==> src/rtl/extrema_detect_3d.sv <==
// extrema_detect_3d: flags 26-neighbour scale-space extrema of a DoG centre sample, gated by contrast threshold and mode,
// Latency: 3 cycles from iDval/iCenter/iNbr to oDval/oMax_en/oMin_en; oCnt/oCnt_sat update on the same edge as the flags.
// No back-pressure: one sample set accepted every cycle. Optional macro EXTREMA_TIE_EN: non-strict compares plus any_ne guard.
module extrema_detect_3d #(
  parameter int DW    = 8,
  parameter int CNT_W = 16
) (
  input  logic               iclk,
  input  logic               irst_n,
  input  logic               iDval,
  input  logic               iSof,
  input  logic [DW-1:0]      iCenter,
  input  logic [26*DW-1:0]   iNbr,
  input  logic [1:0]         iMode,
  input  logic [DW-1:0]      iThrHi,
  input  logic [DW-1:0]      iThrLo,
  output logic               oDval,
  output logic               oMax_en,
  output logic               oMin_en,
  output logic [CNT_W-1:0]   oCnt,
  output logic               oCnt_sat
);

  localparam int NNBR = 26;
  localparam int NGRP = 9;
  localparam logic [CNT_W-1:0] CNT_MAX = '1;
  localparam logic [CNT_W-1:0] CNT_ONE = {{(CNT_W-1){1'b0}}, 1'b1};

  // ---------------- stage 1: per-neighbour compares ----------------
  logic [NNBR:0] w_gt;
  logic [NNBR:0] w_lt;
`ifdef EXTREMA_TIE_EN
  logic          w_any_ne;
`endif

  // Centre-vs-neighbour compare vectors; slot 26 stays 1 so the 27 slots split evenly into 9 groups
  always_comb begin
    w_gt = '1;
    w_lt = '1;
`ifdef EXTREMA_TIE_EN
    w_any_ne = 1'b0;
`endif
    for (int k = 0; k < NNBR; k++) begin
`ifdef EXTREMA_TIE_EN
      w_gt[k]  = (iCenter >= iNbr[k*DW +: DW]);
      w_lt[k]  = (iCenter <= iNbr[k*DW +: DW]);
      w_any_ne = w_any_ne | (iCenter != iNbr[k*DW +: DW]);
`else
      w_gt[k]  = (iCenter > iNbr[k*DW +: DW]);
      w_lt[k]  = (iCenter < iNbr[k*DW +: DW]);
`endif
    end
  end

  logic [NNBR:0] r_gt1;
  logic [NNBR:0] r_lt1;
  logic          r_thrh1;
  logic          r_thrl1;
  logic [1:0]    r_mode1;
  logic          r_dval1;
`ifdef EXTREMA_TIE_EN
  logic          r_any_ne1;
`endif

  // Stage-1 register: compare vectors, threshold results, mode and valid
  always_ff @(posedge iclk or negedge irst_n) begin
    if (!irst_n) begin
      r_gt1     <= '0;
      r_lt1     <= '0;
      r_thrh1   <= 1'b0;
      r_thrl1   <= 1'b0;
      r_mode1   <= 2'b00;
      r_dval1   <= 1'b0;
`ifdef EXTREMA_TIE_EN
      r_any_ne1 <= 1'b0;
`endif
    end else begin
      r_gt1     <= w_gt;
      r_lt1     <= w_lt;
      r_thrh1   <= (iCenter > iThrHi);
      r_thrl1   <= (iCenter < iThrLo);
      r_mode1   <= iMode;
      r_dval1   <= iDval;
`ifdef EXTREMA_TIE_EN
      r_any_ne1 <= w_any_ne;
`endif
    end
  end

  // ---------------- stage 2: reduce compare vectors in groups of 3 ----------------
  logic [NGRP-1:0] w_gtg;
  logic [NGRP-1:0] w_ltg;

  // Three-input AND per group keeps the stage-2 cone shallow
  always_comb begin
    w_gtg = '0;
    w_ltg = '0;
    for (int g = 0; g < NGRP; g++) begin
      w_gtg[g] = &r_gt1[3*g +: 3];
      w_ltg[g] = &r_lt1[3*g +: 3];
    end
  end

  logic [NGRP-1:0] r_gtg2;
  logic [NGRP-1:0] r_ltg2;
  logic            r_thrh2;
  logic            r_thrl2;
  logic [1:0]      r_mode2;
  logic            r_dval2;
`ifdef EXTREMA_TIE_EN
  logic            r_any_ne2;
`endif

  // Stage-2 register: group reductions plus the side-band gates carried alongside
  always_ff @(posedge iclk or negedge irst_n) begin
    if (!irst_n) begin
      r_gtg2    <= '0;
      r_ltg2    <= '0;
      r_thrh2   <= 1'b0;
      r_thrl2   <= 1'b0;
      r_mode2   <= 2'b00;
      r_dval2   <= 1'b0;
`ifdef EXTREMA_TIE_EN
      r_any_ne2 <= 1'b0;
`endif
    end else begin
      r_gtg2    <= w_gtg;
      r_ltg2    <= w_ltg;
      r_thrh2   <= r_thrh1;
      r_thrl2   <= r_thrl1;
      r_mode2   <= r_mode1;
      r_dval2   <= r_dval1;
`ifdef EXTREMA_TIE_EN
      r_any_ne2 <= r_any_ne1;
`endif
    end
  end

  // ---------------- stage 3: final decision ----------------
  logic w_max;
  logic w_min;
  logic w_det;

  // Final AND of the groups with threshold, mode and valid; a flat plateau is rejected in the tie build
  always_comb begin
`ifdef EXTREMA_TIE_EN
    w_max = (&r_gtg2) & r_thrh2 & r_mode2[0] & r_dval2 & r_any_ne2;
    w_min = (&r_ltg2) & r_thrl2 & r_mode2[1] & r_dval2 & r_any_ne2;
`else
    w_max = (&r_gtg2) & r_thrh2 & r_mode2[0] & r_dval2;
    w_min = (&r_ltg2) & r_thrl2 & r_mode2[1] & r_dval2;
`endif
    w_det = w_max | w_min;
  end

  logic r_max3;
  logic r_min3;
  logic r_dval3;

  // Stage-3 register drives the flag outputs
  always_ff @(posedge iclk or negedge irst_n) begin
    if (!irst_n) begin
      r_max3  <= 1'b0;
      r_min3  <= 1'b0;
      r_dval3 <= 1'b0;
    end else begin
      r_max3  <= w_max;
      r_min3  <= w_min;
      r_dval3 <= r_dval2;
    end
  end

  // ---------------- per-frame keypoint counter ----------------
  // iSof is applied unpipelined against the stage-3 decision, so the frame
  // boundary lands on the output side: samples that entered up to 2 cycles
  // before iSof are already counted in the new frame.
  logic [CNT_W-1:0] r_cnt;
  logic             r_sat;
  logic [CNT_W-1:0] w_cnt_inc;

  assign w_cnt_inc = r_cnt + CNT_ONE;

  // Saturating counter: clear/restart on iSof, otherwise count detections and stick at all-ones
  always_ff @(posedge iclk or negedge irst_n) begin
    if (!irst_n) begin
      r_cnt <= '0;
      r_sat <= 1'b0;
    end else if (iSof) begin
      r_cnt <= w_det ? CNT_ONE : '0;
      r_sat <= 1'b0;
    end else if (w_det && (r_cnt != CNT_MAX)) begin
      r_cnt <= w_cnt_inc;
      if (w_cnt_inc == CNT_MAX) begin
        r_sat <= 1'b1;
      end
    end
  end

  assign oDval    = r_dval3;
  assign oMax_en  = r_max3;
  assign oMin_en  = r_min3;
  assign oCnt     = r_cnt;
  assign oCnt_sat = r_sat;

endmodule

==> config.mk <==
export PLATFORM = ihp-sg13g2
export DESIGN_NAME = extrema_detect_3d
export DESIGN_NICKNAME = d
export VERILOG_FILES = /design/src/rtl/extrema_detect_3d.sv
export SDC_FILE = /design/constraint.sdc
export NUM_CORES = 1
export LEC_CHECK = 0
export CAP_MARGIN = 20
export CORE_UTILIZATION = 40
export CTS_CLUSTER_SIZE = 8
export DETAILED_ROUTE_END_ITERATION = 16
export DONT_BUFFER_PORTS = 1
export GPL_TIMING_DRIVEN = 0
export MAX_ROUTING_LAYER = Metal4
export SYNTH_ARGS = -nofsm -noshare
export SYNTH_HDL_FRONTEND = slang
export SYNTH_SLANG_ARGS = --single-unit
==> constraint.sdc <==
create_clock -name iclk -period 1.6 [get_ports iclk]
set_clock_uncertainty 0.1 [all_clocks]
set_input_delay 0.16 -clock iclk [delete_from_list [all_inputs] [get_ports iclk]]
set_output_delay 0.16 -clock iclk [all_outputs]
set_load 0.02 [all_outputs]
## Word-level counts from Yosys, hierarchy flattened

Cells that the tools add are included.

- Word-level logic and storage cells: 111
- Register bits: 102
- Output and inout port bits: 20
- Bits of input ports: 238

- Magnitude comparators: 54
- Reduce and logical (&&, ||, !) cells: 24
- Equal/unequal tests: 2
- Mux-type cells: 6
- Bitwise logic cells: 7
- Add/subtract/negate cells: 1

Operators with widths:

| kind | number |
|---|---|
| > comparator 8 bit | 27 |
| < comparator 8 bit | 27 |
| AND reduction 3 bit | 18 |
| 2-to-1 mux 16 bit | 2 |
| AND reduction 9 bit | 2 |
| adder 16 x 1 -> 16 bit, second input constant | 1 |
| equality test 16 bit, second input constant | 1 |
| != test 16 bit, second input constant | 1 |
| AND 1 bit | 6 |
| 2-to-1 mux 1 bit | 4 |
| nonzero test 2 bit | 2 |
| AND reduction 2 bit | 1 |
| logical AND 1 bit | 1 |
| OR 1 bit | 1 |

## Depth between registers and ports, before layout

Gate-level depths: netlist of the first run.

- Depth after elaboration: 8
- Mapped depth: 9
- Mapped depth without buffers: 7

## Worst setup path after synthesis of the first run

OpenSTA, ideal clock, no wires.

- Path kind: register to register
- Start point: reg r_cnt[3], in the netlist oCnt[3]
- End point: reg r_cnt[9], in the netlist oCnt[9]
- Slack: 0.138 ns
- Path buffers: 1
- Required time: 1.376 ns
- Arrival time: 1.238 ns
- Setup time: 0.124 ns
- Stages on the path, launching flop included: 9
- Cells stage by stage: dfrbpq_1 -> nand4_1 -> nor4_2 -> nand4_1 -> and3_1 -> buf_4 -> nand3_1 -> xor2_1 -> nor2_1

- Longest elaborated chain between the ends: 3
- Elaborated cells between the ends (all ways): 6
- Those cells by class: 1 x add/sub; 1 x eq/ne; 2 x mux; 2 x reduce/logical

Ends and longest elaborated chain:

| item | RTL line | RTL |
|---|---|---|
| from (decl) | 177 | `logic [CNT_W-1:0] r_cnt;` |
| from (signal assigned) | 189 | `r_cnt <= w_det ? CNT_ONE : '0;` |
| from (signal assigned) | 192 | `r_cnt <= w_cnt_inc;` |
| adder 16 x 1 -> 16 bit / != test 16 bit (equally long branches) | 181, 191 |  |
| 2-to-1 mux 16 bit / logical AND 1 bit (equally long branches) | 191 | `end else if (w_det && (r_cnt != CNT_MAX)) begin` |
| 2-to-1 mux 16 bit / nonzero test 2 bit (equally long branches) | -- |  |

Several ways; a longest one is shown, not always the timed one. The select of a mux whose other input is x is not followed.
A chain may end at the register's enable or synchronous reset.

## Final worst setup path of the first run

- Start point: in iCenter[2]
- End point: reg r_thrl1

- Longest elaborated chain between the ends: 1

Ends and longest elaborated chain:

| item | RTL line | RTL |
|---|---|---|
| from (decl) | 12 | `input logic [DW-1:0] iCenter,` |
| < comparator 8 bit | 81 | `r_thrl1 <= (iCenter < iThrLo);` |
| to (signal assigned) | 81 |  |
| to (decl) | 58 | `logic r_thrl1;` |

No other way between the ends.

==> run metrics, run 1 <==
Area Growth Syn to Fin 19.6%; DRT Metal2 WL 24,000 um; commonest cells after routing, fill and taps aside 126 x o21ai_1, 122 x nor2_1, 105 x nand2b_1; Slew HR 85.1%; footprint of the multi-input gates 9480 um2; antenna diode count 0; fin crit share 98.7%; sequential share of the synthesized area 32.6%; root cell of the clock tree buf_8; fmax 0.633 GHz; Post-DRT Antenna Nets 0; fin. max-slew vios 0; RePlAce Congestion 0.734; fillers 2,291; via count 9,667; # rows 51; clk sinks 101; data required time at the worst endpoint 1.68 ns; Synth Net Count 1,428; cts bufs inserted 17; antenna violations before repair 0; Initial Utilization 40.5%; start point of the critical path iCenter[2]; most used cell along the critical path buf_4; max_cap viols 0; commonest non-fill, non-tap cell in the layout o21ai_1; DIE WIDTH 230 um; clock-pin slew on the worst setup and hold paths 0.03 ns; Crit path largest cell delay 0.29 ns; height of the die 230 um; WL Metal3 24,100 um; Cell Chain, Critical Path buf_2, inv_1, buf_4, buf_1, buf_4, nand2_1, a221oi_1, nor3_1, o21ai_1, a21o_1; Overall Global Routing Usage 17.7%; power density over cell area 397 nW/um2; worst reg2reg path depth 8; Clock Latency Late Sink 0.30 ns; Period minus WS final 1.58 ns; GRT overflow 0; Layout Nets 1,604; Syn Area/Cell 12.8 um2; average vias per placed instance 7.03; Mapped Area 15,200 um2; CP Class input port to flip-flop; Setup crit end kind flip-flop; CTS HTree Levels 4; Hold Path Depth 3; routed wire length 52,500 um; Synthesis Warnings 1; outcome finished with violations; Sequential Area 4960 um2; CTS tree done; final design utilization 48.5%; largest net degree at the start of global routing 31; initial DRC count 801; core area 37,500 um2; worst hold path endpoint r_lt1[22]; Top Family by Delay on Critical Path buffers and inverters; # port buffers 0; first-pass GRT wire length 72,700 um; routed wire length on Metal4 4440 um; CTS max path bufs 2; final setup violation count 0; ratio of cells with drive above 1 in the final layout 8.15%; RR Startpoint oCnt[7]; drt wl/cell 38.2 um; tap cells 0; vias in the first global route 9,078; Hold WC Path Type input port to flip-flop; r2r setup slk 0.11 ns; CP startpoint kind input port; die area 52,800 um2; Max FO, Critical Path 8; Post-DP Area 15,600 um2; DRC viols 0; failing checks max-fanout violations; max-fanout violation count 1; Static Leakage 1300 nW; maximum resistive drop on vdd 8.64 mV; CP max-delay cell o21ai_1; Unique masters post-synth 29; Synth Register Bits 101; sum of buffers and inverters on the critical path 5; drt first pass iters 5; Slew @ Worst Pin 0.375 ns; I/O pin cnt 258; cell count after synthesis 1,190; Finished Cell Area 18,200 um2; worst path arrival time 1.66 ns; worst r2r dst oCnt[3]; Hold Violations, Final 0; HP Start iNbr[176]; DP HPWL 41,000 um
registers in the layout, indices dropped and copies added, names as in the netlist, 2 cells and up:
signal / flops
r_ltg2: 9
r_mode2: 2
oCnt: 16
r_gt1: 27
r_lt1: 26
r_mode1: 2
r_gtg2: 9
worst max path at each step:
stage	to	slack, ns	cells after the start
after floorplan	oCnt[9]	0.14	8
final	r_thrl1	0.02	10
after detailed placement	r_gt1[7]	-0.92	11
after global placement	r_thrl1	-0.37	8
after global routing	oCnt[2]	-0.001	8
after CTS	r_lt1[4]	0.005	13
repair_timing:
| action | CTS | global route |
|---|---|---|
| setup buffers | 3 | 8 |
| setup endpoints to repair | 55 | 45 |
| pin swaps | 6 | 16 |
| gates resized for setup | 47 | 41 |
| hold buffers | 76 | 0 |
| hold endpoints to repair | 84 | 0 |
layer usage:
layer   vias to the layer above  part of all wire, %  track usage [%]
Metal2                     4542                   46             29.5
Metal4                        0                  8.4             1.34
Metal5                        -                    0                -
Metal3                      573                   46             21.2
Metal1                     4552                    -                -
cell usage after synthesis, drive strengths merged:
master,count,share of area (%)
nand4,38,2.7
buf,58,3.2
nor3,32,1.9
and4,7,0.67
o21ai,126,7.5
mux2,1,0.12
and3,26,2.2
nor2b,50,3.0
a21o,23,1.9
nand3b,5,0.42
inv,67,2.4
nor4,18,1.4
or3,8,0.67
xor2,58,5.5
a221oi,21,2.0
or2,5,0.30
a22oi,35,2.5
and2,7,0.42
tiehi,1,0.048
xnor2,35,3.3
dfrbpq,101,33
nand2b,105,6.3
nand2,104,5.0
nor2,124,5.9
nand3,33,2.0
a21oi,102,6.1
layout make-up:
type                            instances  share of cell area, %
Sequential cell                       101                   27.3
Inverter                               67                   2.07
Timing Repair Buffer                  157                   11.2
Clock buffer                           17                   4.13
Clock inverter                         11                  0.330
Multi-Input combinational cell        963                   52.2
Buffer                                 58                   2.77
Tie cell                                1                 0.0400
worst min-delay path: cells and delay by family:
family           cells  cell delay (ns)
AO/OA/AOI/OAI        2             0.15
AND/OR/NAND/NOR      1             0.07
where the power goes:
part / switching (W) / total, W / internal [W]
clock: 0.000762 / 0.00228 / 0.00152
combinational: 0.000706 / 0.00126 / 0.000550
sequential: 0.0000471 / 0.00368 / 0.00364
total: 0.00152 / 0.00722 / 0.00570
through the flow:
stage / power (W) / TNS, ns / hold WS [ns] / worst slack, ns / std cells
after CTS: 0.00719 / 0 / 0.0000939 / 0.00533 / 1351
after global placement: 0.00464 / -6.74 / 0.0855 / -0.369 / 1190
final: 0.00722 / 0 / 0.0152 / 0.0207 / 1375
after global routing: 0.00744 / -0.00100 / 0.00794 / -0.00100 / 1375
after floorplan: 0.00440 / 0 / 0.0836 / 0.138 / 1190
after detailed placement: 0.00470 / -31.37 / 0.0842 / -0.925 / 1244
cells by family after synthesis:
| group | Yosys count | synth area share, % |
|---|---|---|
| compound gates | 307 | 20.0 |
| simple gates | 562 | 32.8 |
| mux | 1 | 0.119 |
| flops | 101 | 32.6 |
| other cells | 1 | 0.0478 |
| xor+xnor | 93 | 8.89 |
| buf+inv | 125 | 5.55 |
Note: power is estimated with default switching activity, not from simulation.
==> run 2, diff against run 1 <==
--- a/config.mk
+++ b/config.mk
@@ -12,6 +12,8 @@
 export DONT_BUFFER_PORTS = 1
 export GPL_TIMING_DRIVEN = 0
 export MAX_ROUTING_LAYER = Metal4
+export REMOVE_ABC_BUFFERS = 1
+export SLEW_MARGIN = 20
 export SYNTH_ARGS = -nofsm -noshare
 export SYNTH_HDL_FRONTEND = slang
 export SYNTH_SLANG_ARGS = --single-unit
==> run 2 against run 1 <==
  * The flow finishes with violations (negative hold slack, max-fanout violations)
  * Clock-buffer cell count unchanged
  * Non-clock buffer count decreased by 60
  * Total power decreased by 2.7%
  * Via count decreased by 6.1%
  * Flip-flop and latch count unchanged
  * Cell count decreased by 2.6%
  * Register-to-register slack got worse by 0.09 ns
  * Global-route usage decreased by 2.6 points
  * Clock power about the same
  * Maximum frequency decreased by 0.29%
  * Final area decreased by 1.7%
  * Critical endpoint is now oCnt[3]
==> run metrics, run 2 (synthesized netlist as in run 1, its figures left out) <==
outcome finished with violations; failing checks negative hold slack, max-fanout violations; Crit path largest cell delay 0.28 ns (about the same); Max FO, Critical Path 5 (-3); CTS HTree Levels 4 (unchanged); antenna violations before repair 1 (+1); Area Growth Syn to Fin 17.5%; Final TNS setup 0 ns (unchanged); cts bufs inserted 17 (unchanged); fillers 2,226 (-2.8%); NetSw 0.00133 W (-12%); data required time at the worst endpoint 1.68 ns (about the same); final design utilization 47.6% (-0.84 points); CP startpoint kind flip-flop; initial DRC count 755 (-5.7%); commonest non-fill, non-tap cell in the layout o21ai_1; height of the die 230 um (unchanged); RSZ-0062 raised after global routing yes; r2r setup slk 0.02 ns (-0.09 ns); tap cells 0 (unchanged); Post-DP Area 15,000 um2 (-3.9%); CTS tree done; final setup violation count 0 (unchanged); Sequential Power Share 52.3% (+1.3 points); I/O pin cnt 258 (unchanged); Overall Global Routing Usage 15.1% (-2.6 points); Setup crit end kind flip-flop; Critical Path End oCnt[3]; core area 37,500 um2 (unchanged); DRT Metal2 WL 21,900 um (-9.0%); CP max-delay cell dfrbpq_1; Sw Share 18.9% (-2.1 points); CTS max path bufs 2 (unchanged); internal power 0.00570 W (about the same); root cell of the clock tree buf_8; routed wire length on Metal4 2790 um (-37%); # rows 51 (unchanged); RR Startpoint oCnt[6]; Period minus WS final 1.58 ns (+0.00457 ns); DIE WIDTH 230 um (unchanged); first-pass GRT wire length 64,800 um (-11%); average vias per placed instance 6.78 (-3.6%); RePlAce Congestion 0.733 (-0.23%); drt wl/cell 33.5 um (-12%); max_cap viols 0 (unchanged); commonest cells after routing, fill and taps aside 126 x o21ai_1, 124 x nor2_1, 105 x nand2b_1; routed wire length 44,900 um (-15%); worst reg2reg path depth 8 (unchanged); Final Power 0.00703 W (-2.7%); max-fanout violation count 4 (+3); GRT overflow 0 (unchanged); most used cell along the critical path nand4_1; Cell Chain, Critical Path nand4_1, nor4_2, nand4_1, nand4_1, buf_4, or2_1, xor2_1, nor2_1; Static Leakage 1330 nW (+2.4%); via count 9,073 (-6.1%); worst r2r dst oCnt[3]; ratio of cells with drive above 1 in the final layout 2.97% (-5.2 points); drt first pass iters 5 (unchanged); Layout Nets 1,544 (-3.7%); combinational share of power 15.2% (-2.2 points); largest net degree at the start of global routing 102 (+230%); Clock Latency Late Sink 0.30 ns (about the same); fin. max-slew vios 0 (unchanged); # port buffers 0 (unchanged); Finished Cell Area 17,900 um2 (-1.7%); hold slack -0.0277 ns (-0.0428 ns); Sequential Area 4960 um2 (-0.15%); power density over cell area 394 nW/um2 (-0.94%); Post-DRT Antenna Nets 0 (unchanged); clock share of power 32.5% (+0.9 points); Hold WC Path Type input port to flip-flop; Slew HR 78.4% (-6.7 points); Hold Path Depth 3 (unchanged); clk sinks 101 (unchanged); WL Metal3 20,300 um (-16%); fmax 0.631 GHz (-0.29%); vias in the first global route 8,583 (-5.5%); die area 52,800 um2 (unchanged); DRC viols 0 (unchanged); CP Class flip-flop to flip-flop; fin crit share 99.0% (+0.29 points); Hold Violations, Final 35 (+35); worst path arrival time 1.66 ns (about the same); start point of the critical path oCnt[6]; clock-pin slew on the worst setup and hold paths 0.03 ns (about the same); DP HPWL 31,500 um (-23%); Most flops, register r_gt1; max reg flops 27 (unchanged); Initial Utilization 40.5% (unchanged); Slew @ Worst Pin 0.542 ns (+0.167 ns); footprint of the multi-input gates 9410 um2 (-0.69%); maximum resistive drop on vdd 5.69 mV (-34%)
[run 2: changes by cell type in the layout (fill, tap and decap cells not counted), moves of 4 or more]
| cell | delta |
|---|---|
| buf_2 | -40 |
| buf_1 | -31 |
| dlygate4sd3_1 | +28 |
| antennanp | +24 |
| buf_4 | -14 |
| inv_1 | +6 |
| inv_2 | -6 |
| buf_8 | -5 |
| nor4_1 | +5 |
| nor4_2 | -5 |
| dfrbpq_1 | +4 |
| dfrbpq_2 | -4 |
[run 2: through the flow]
step	std cells	worst slack (ns)
6_report	1339	0.0161
5_1_grt	1339	-0.0747
4_1_cts	1296	0.0207
3_5_place_dp	1168	-0.261
3_3_place_gp	1132	-0.350
2_1_floorplan	1132	0.172
[run 2: power groups by stage]
stage          sequential [W]  combinational, W  clock (W)
3_3_place_gp          0.00371          0.000752          0
2_1_floorplan         0.00369          0.000636          0
6_report              0.00368           0.00107    0.00228
5_1_grt               0.00369           0.00117    0.00240
4_1_cts               0.00368          0.000988    0.00232
3_5_place_dp          0.00370          0.000791          0
[run 2: timing repair]
item | CTS | global route
hold endpoints to repair | 156 | 44
hold buffers | 96 | 10
pin swaps | 6 | 5
gates resized for setup | 3 | 14
setup buffers | 4 | 7
setup endpoints to repair | 10 | 23
[run 2: how the worst min path moves through the flow]
stage / start / end / slack, ns
global placement: r_dval1 / r_dval2 / 0.09
detailed placement: r_dval1 / r_dval2 / 0.09
CTS: irst_n / oCnt[3] / -0.11
global route: iNbr[17] / r_lt1[2] / 0.001
floorplan: r_dval1 / r_dval2 / 0.08
finish: iCenter[1] / r_lt1[18] / -0.03
[run 2: layer usage]
| metal | vias to the layer above | part of all wire (%) | GRT usage [%] |
|---|---|---|---|
| Metal1 | 4445 | - | - |
| Metal2 | 4214 | 49 | 26.1 |
| Metal3 | 414 | 45 | 17.7 |
| Metal4 | 0 | 6.2 | 0.695 |
| Metal5 | - | 0 | - |
[run 2: area by class of cell]
type	count	share of cell area, %
clock buffer	17	4.20
sequential	101	27.8
timing repair buffer	155	12.1
multi-input combinational	963	52.7
antenna	24	0.732
clock inverter	11	0.335
tie	1	0.0407
inverter	67	2.04
[run 2: critical path: cells and delay by family, from the launching register on]
kind | cells | cell delay [ns]
and+or+nand+nor | 6 | 0.87
xor gates and xnor gates | 1 | 0.10
DFF | 1 | 0.28
buffers and inverters | 1 | 0.12
==> run 3, diff against run 2 <==
--- a/config.mk
+++ b/config.mk
@@ -6,12 +6,13 @@
 export NUM_CORES = 1
 export LEC_CHECK = 0
 export CAP_MARGIN = 20
-export CORE_UTILIZATION = 40
+export CORE_UTILIZATION = 60
 export CTS_CLUSTER_SIZE = 8
 export DETAILED_ROUTE_END_ITERATION = 16
 export DONT_BUFFER_PORTS = 1
 export GPL_TIMING_DRIVEN = 0
 export MAX_ROUTING_LAYER = Metal4
+export PLACE_DENSITY = 0.77
 export REMOVE_ABC_BUFFERS = 1
 export SLEW_MARGIN = 20
 export SYNTH_ARGS = -nofsm -noshare
==> run 3 against run 2 <==
  * The run still ends with negative hold slack, max-fanout violations unresolved
  * Maximum frequency grew 3.9%
  * Register-to-register slack improved by 0.06 ns
  * Final area down 2.4%
  * Non-clock buffer count decreased by 22
  * Sequential share of layout area is 0.73 points higher
  * Clock-buffer cell count is the same
  * Highest routed layer unchanged
==> run metrics, run 3 (synthesized netlist as in run 1, its figures left out) <==
Final TNS setup 0 ns (unchanged); routed wire length on Metal4 2890 um (+3.4%); DRT Metal2 WL 20,000 um (-8.4%); Hold WC Path Type input port to flip-flop; fillers 1,176 (-47%); CP Class flip-flop to flip-flop; antenna diode count 0 (-100%); drt first pass iters 5 (unchanged); commonest cells after routing, fill and taps aside 126 x o21ai_1, 123 x nor2_1, 105 x nand2b_1; failing checks negative hold slack, max-fanout violations; max-fanout violation count 4 (unchanged); Sequential Area 4960 um2 (+0.18%); CP max-delay cell nor4_2; hold slack -0.0326 ns (-0.00495 ns); I/O pin cnt 258 (unchanged); r2r setup slk 0.08 ns (+0.06 ns); initial DRC count 660 (-13%); Post-DRT Antenna Nets 0 (unchanged); Final Power 0.00699 W (-0.60%); Initial Utilization 61.9% (+21 points); DP HPWL 29,300 um (-7.0%); CTS HTree Levels 4 (unchanged); Crit. path cell count 8 (unchanged); first-pass GRT wire length 61,000 um (-5.8%); RR Startpoint oCnt[9]; Most flops, register r_gt1; average vias per placed instance 7.05 (+4.1%); Area Growth Syn to Fin 14.7%; data required time at the worst endpoint 1.67 ns (about the same); Period minus WS final 1.52 ns (-0.0594 ns); vias in the first global route 8,409 (-2.0%); worst reg2reg path depth 8 (unchanged); cts bufs inserted 17 (unchanged); clk sinks 101 (unchanged); Top Family by Delay on Critical Path simple AND/OR/NAND/NOR gates; sum of buffers and inverters on the critical path 1 (unchanged); Setup crit end kind flip-flop; max reg flops 27 (unchanged); fin. max-slew vios 0 (unchanged); fmax 0.656 GHz (+3.9%); outcome finished with violations; die area 37,700 um2 (-29%); Crit path largest cell delay 0.24 ns (-0.04 ns); Cell Chain, Critical Path nand4_1, nor4_2, nand4_1, buf_2, and3_2, nand3_1, xor2_1, nor2_1; worst r2r dst oCnt[9]; drt wl/cell 32.6 um (-2.7%); final setup violation count 0 (unchanged); start point of the critical path oCnt[9]; fin crit share 95.3% (-3.7 points); uppermost layer routed Metal4; max_cap viols 0 (unchanged); CTS max path bufs 2 (unchanged); root cell of the clock tree buf_8; # rows 41 (-20%); footprint of the multi-input gates 9410 um2 (about the same); Max FO, Critical Path 5 (unchanged); CTS tree done; antenna violations before repair 0 (-1); via count 9,122 (+0.54%); Finished Layout Cells 1,293 (-3.4%); CP startpoint kind flip-flop; Overall Global Routing Usage 19.8% (+4.7 points); Static Leakage 563 nW (-58%); tap cells 0 (unchanged); GRT overflow 0 (unchanged); Critical Path End oCnt[9]; ratio of cells with drive above 1 in the final layout 3.63% (+0.67 points); HP Start iCenter[4]; DRC viols 0 (unchanged); Clock Latency Late Sink 0.29 ns (about the same); most used cell along the critical path nand4_1; maximum resistive drop on vdd 19.6 mV (+240%); # port buffers 0 (unchanged); RSZ-0062 raised after global routing yes; Slew @ Worst Pin 0.545 ns (+0.00300 ns); placed insts 1,166 (-0.17%); Hold Violations, Final 12 (-66%); routed wire length 42,200 um (-6.0%); Layout Nets 1,522 (-1.4%); commonest non-fill, non-tap cell in the layout o21ai_1; WL Metal3 19,300 um (-4.7%); power density over cell area 401 nW/um2 (+1.8%); height of the die 194 um (-16%); DIE WIDTH 194 um (-16%); RePlAce Congestion 0.763 (+4.1%); core area 24,500 um2 (-34%); largest net degree at the start of global routing 102 (unchanged); Slew HR 78.3% (-0.12 points); clock-pin slew on the worst setup and hold paths 0.03 ns (about the same); worst path arrival time 1.59 ns (-0.07 ns)
-- run 3: changes by cell type in the layout (fill, tap and decap cells not counted), sizes merged --
cell | previous run | this run
dlygate4sd3 | 104 | 88
antennanp | 24 | 0
buf | 68 | 62
-- run 3: worst min-delay path by stage --
stage               endpoint  cells past startpoint
floorplan            r_dval2                      0
global placement     r_thrh2                      0
detailed placement   r_thrl2                      0
CTS                  oCnt[9]                      0
global route         r_thrh1                      3
finish              r_gt1[6]                      2
-- run 3: through the flow --
step                setup WS [ns]  hold WS (ns)  instance area (um2)  util (%)
finish                     0.0754       -0.0326                17400      71.0
global route             -0.00766       0.00576                17400      71.0
CTS                       0.00564        -0.126                17200      70.1
detailed placement         -0.305        0.0856                15000      60.9
global placement           -0.332        0.0849                14700      59.9
floorplan                   0.172        0.0836                14700         -
-- run 3: what timing repair did --
item / in CTS / in global routing
pin swaps: 4 / 7
cloned: 0 / 0
hold endpoints to repair: 147 / 42
gates resized for setup: 1 / 26
setup endpoints to repair: 8 / 28
setup buffers: 5 / 2
hold buffers: 86 / 4
-- run 3: layer usage --
metal | up-vias | GRT usage (%)
Metal1 | 4380 | -
Metal5 | - | -
Metal4 | 0 | 0.638
Metal2 | 4263 | 33.9
Metal3 | 479 | 23.6
-- run 3: power breakdown --
| part | switching [W] | internal, W |
|---|---|---|
| clock network | 0.000756 | 0.00152 |
| registers | 0.0000374 | 0.00364 |
| logic | 0.000516 | 0.000525 |
| total | 0.00131 | 0.00568 |
-- run 3: final cells by class --
cell class	count	area share, %
clock buffer	17	4.30
clock inverter	11	0.344
inverter	67	2.09
multi-input combinational	963	54.0
sequential	101	28.5
tie	1	0.0416
timing repair buffer	133	10.7
-- run 3: worst register-to-register path, stage delays in order, from the launching register on --
cell	delay [ns]
dfrbpq_2	0.23
nand4_1	0.20
nor4_2	0.24
nand4_1	0.16
buf_2	0.12
and3_2	0.13
nand3_1	0.06
xor2_1	0.11
nor2_1	0.05
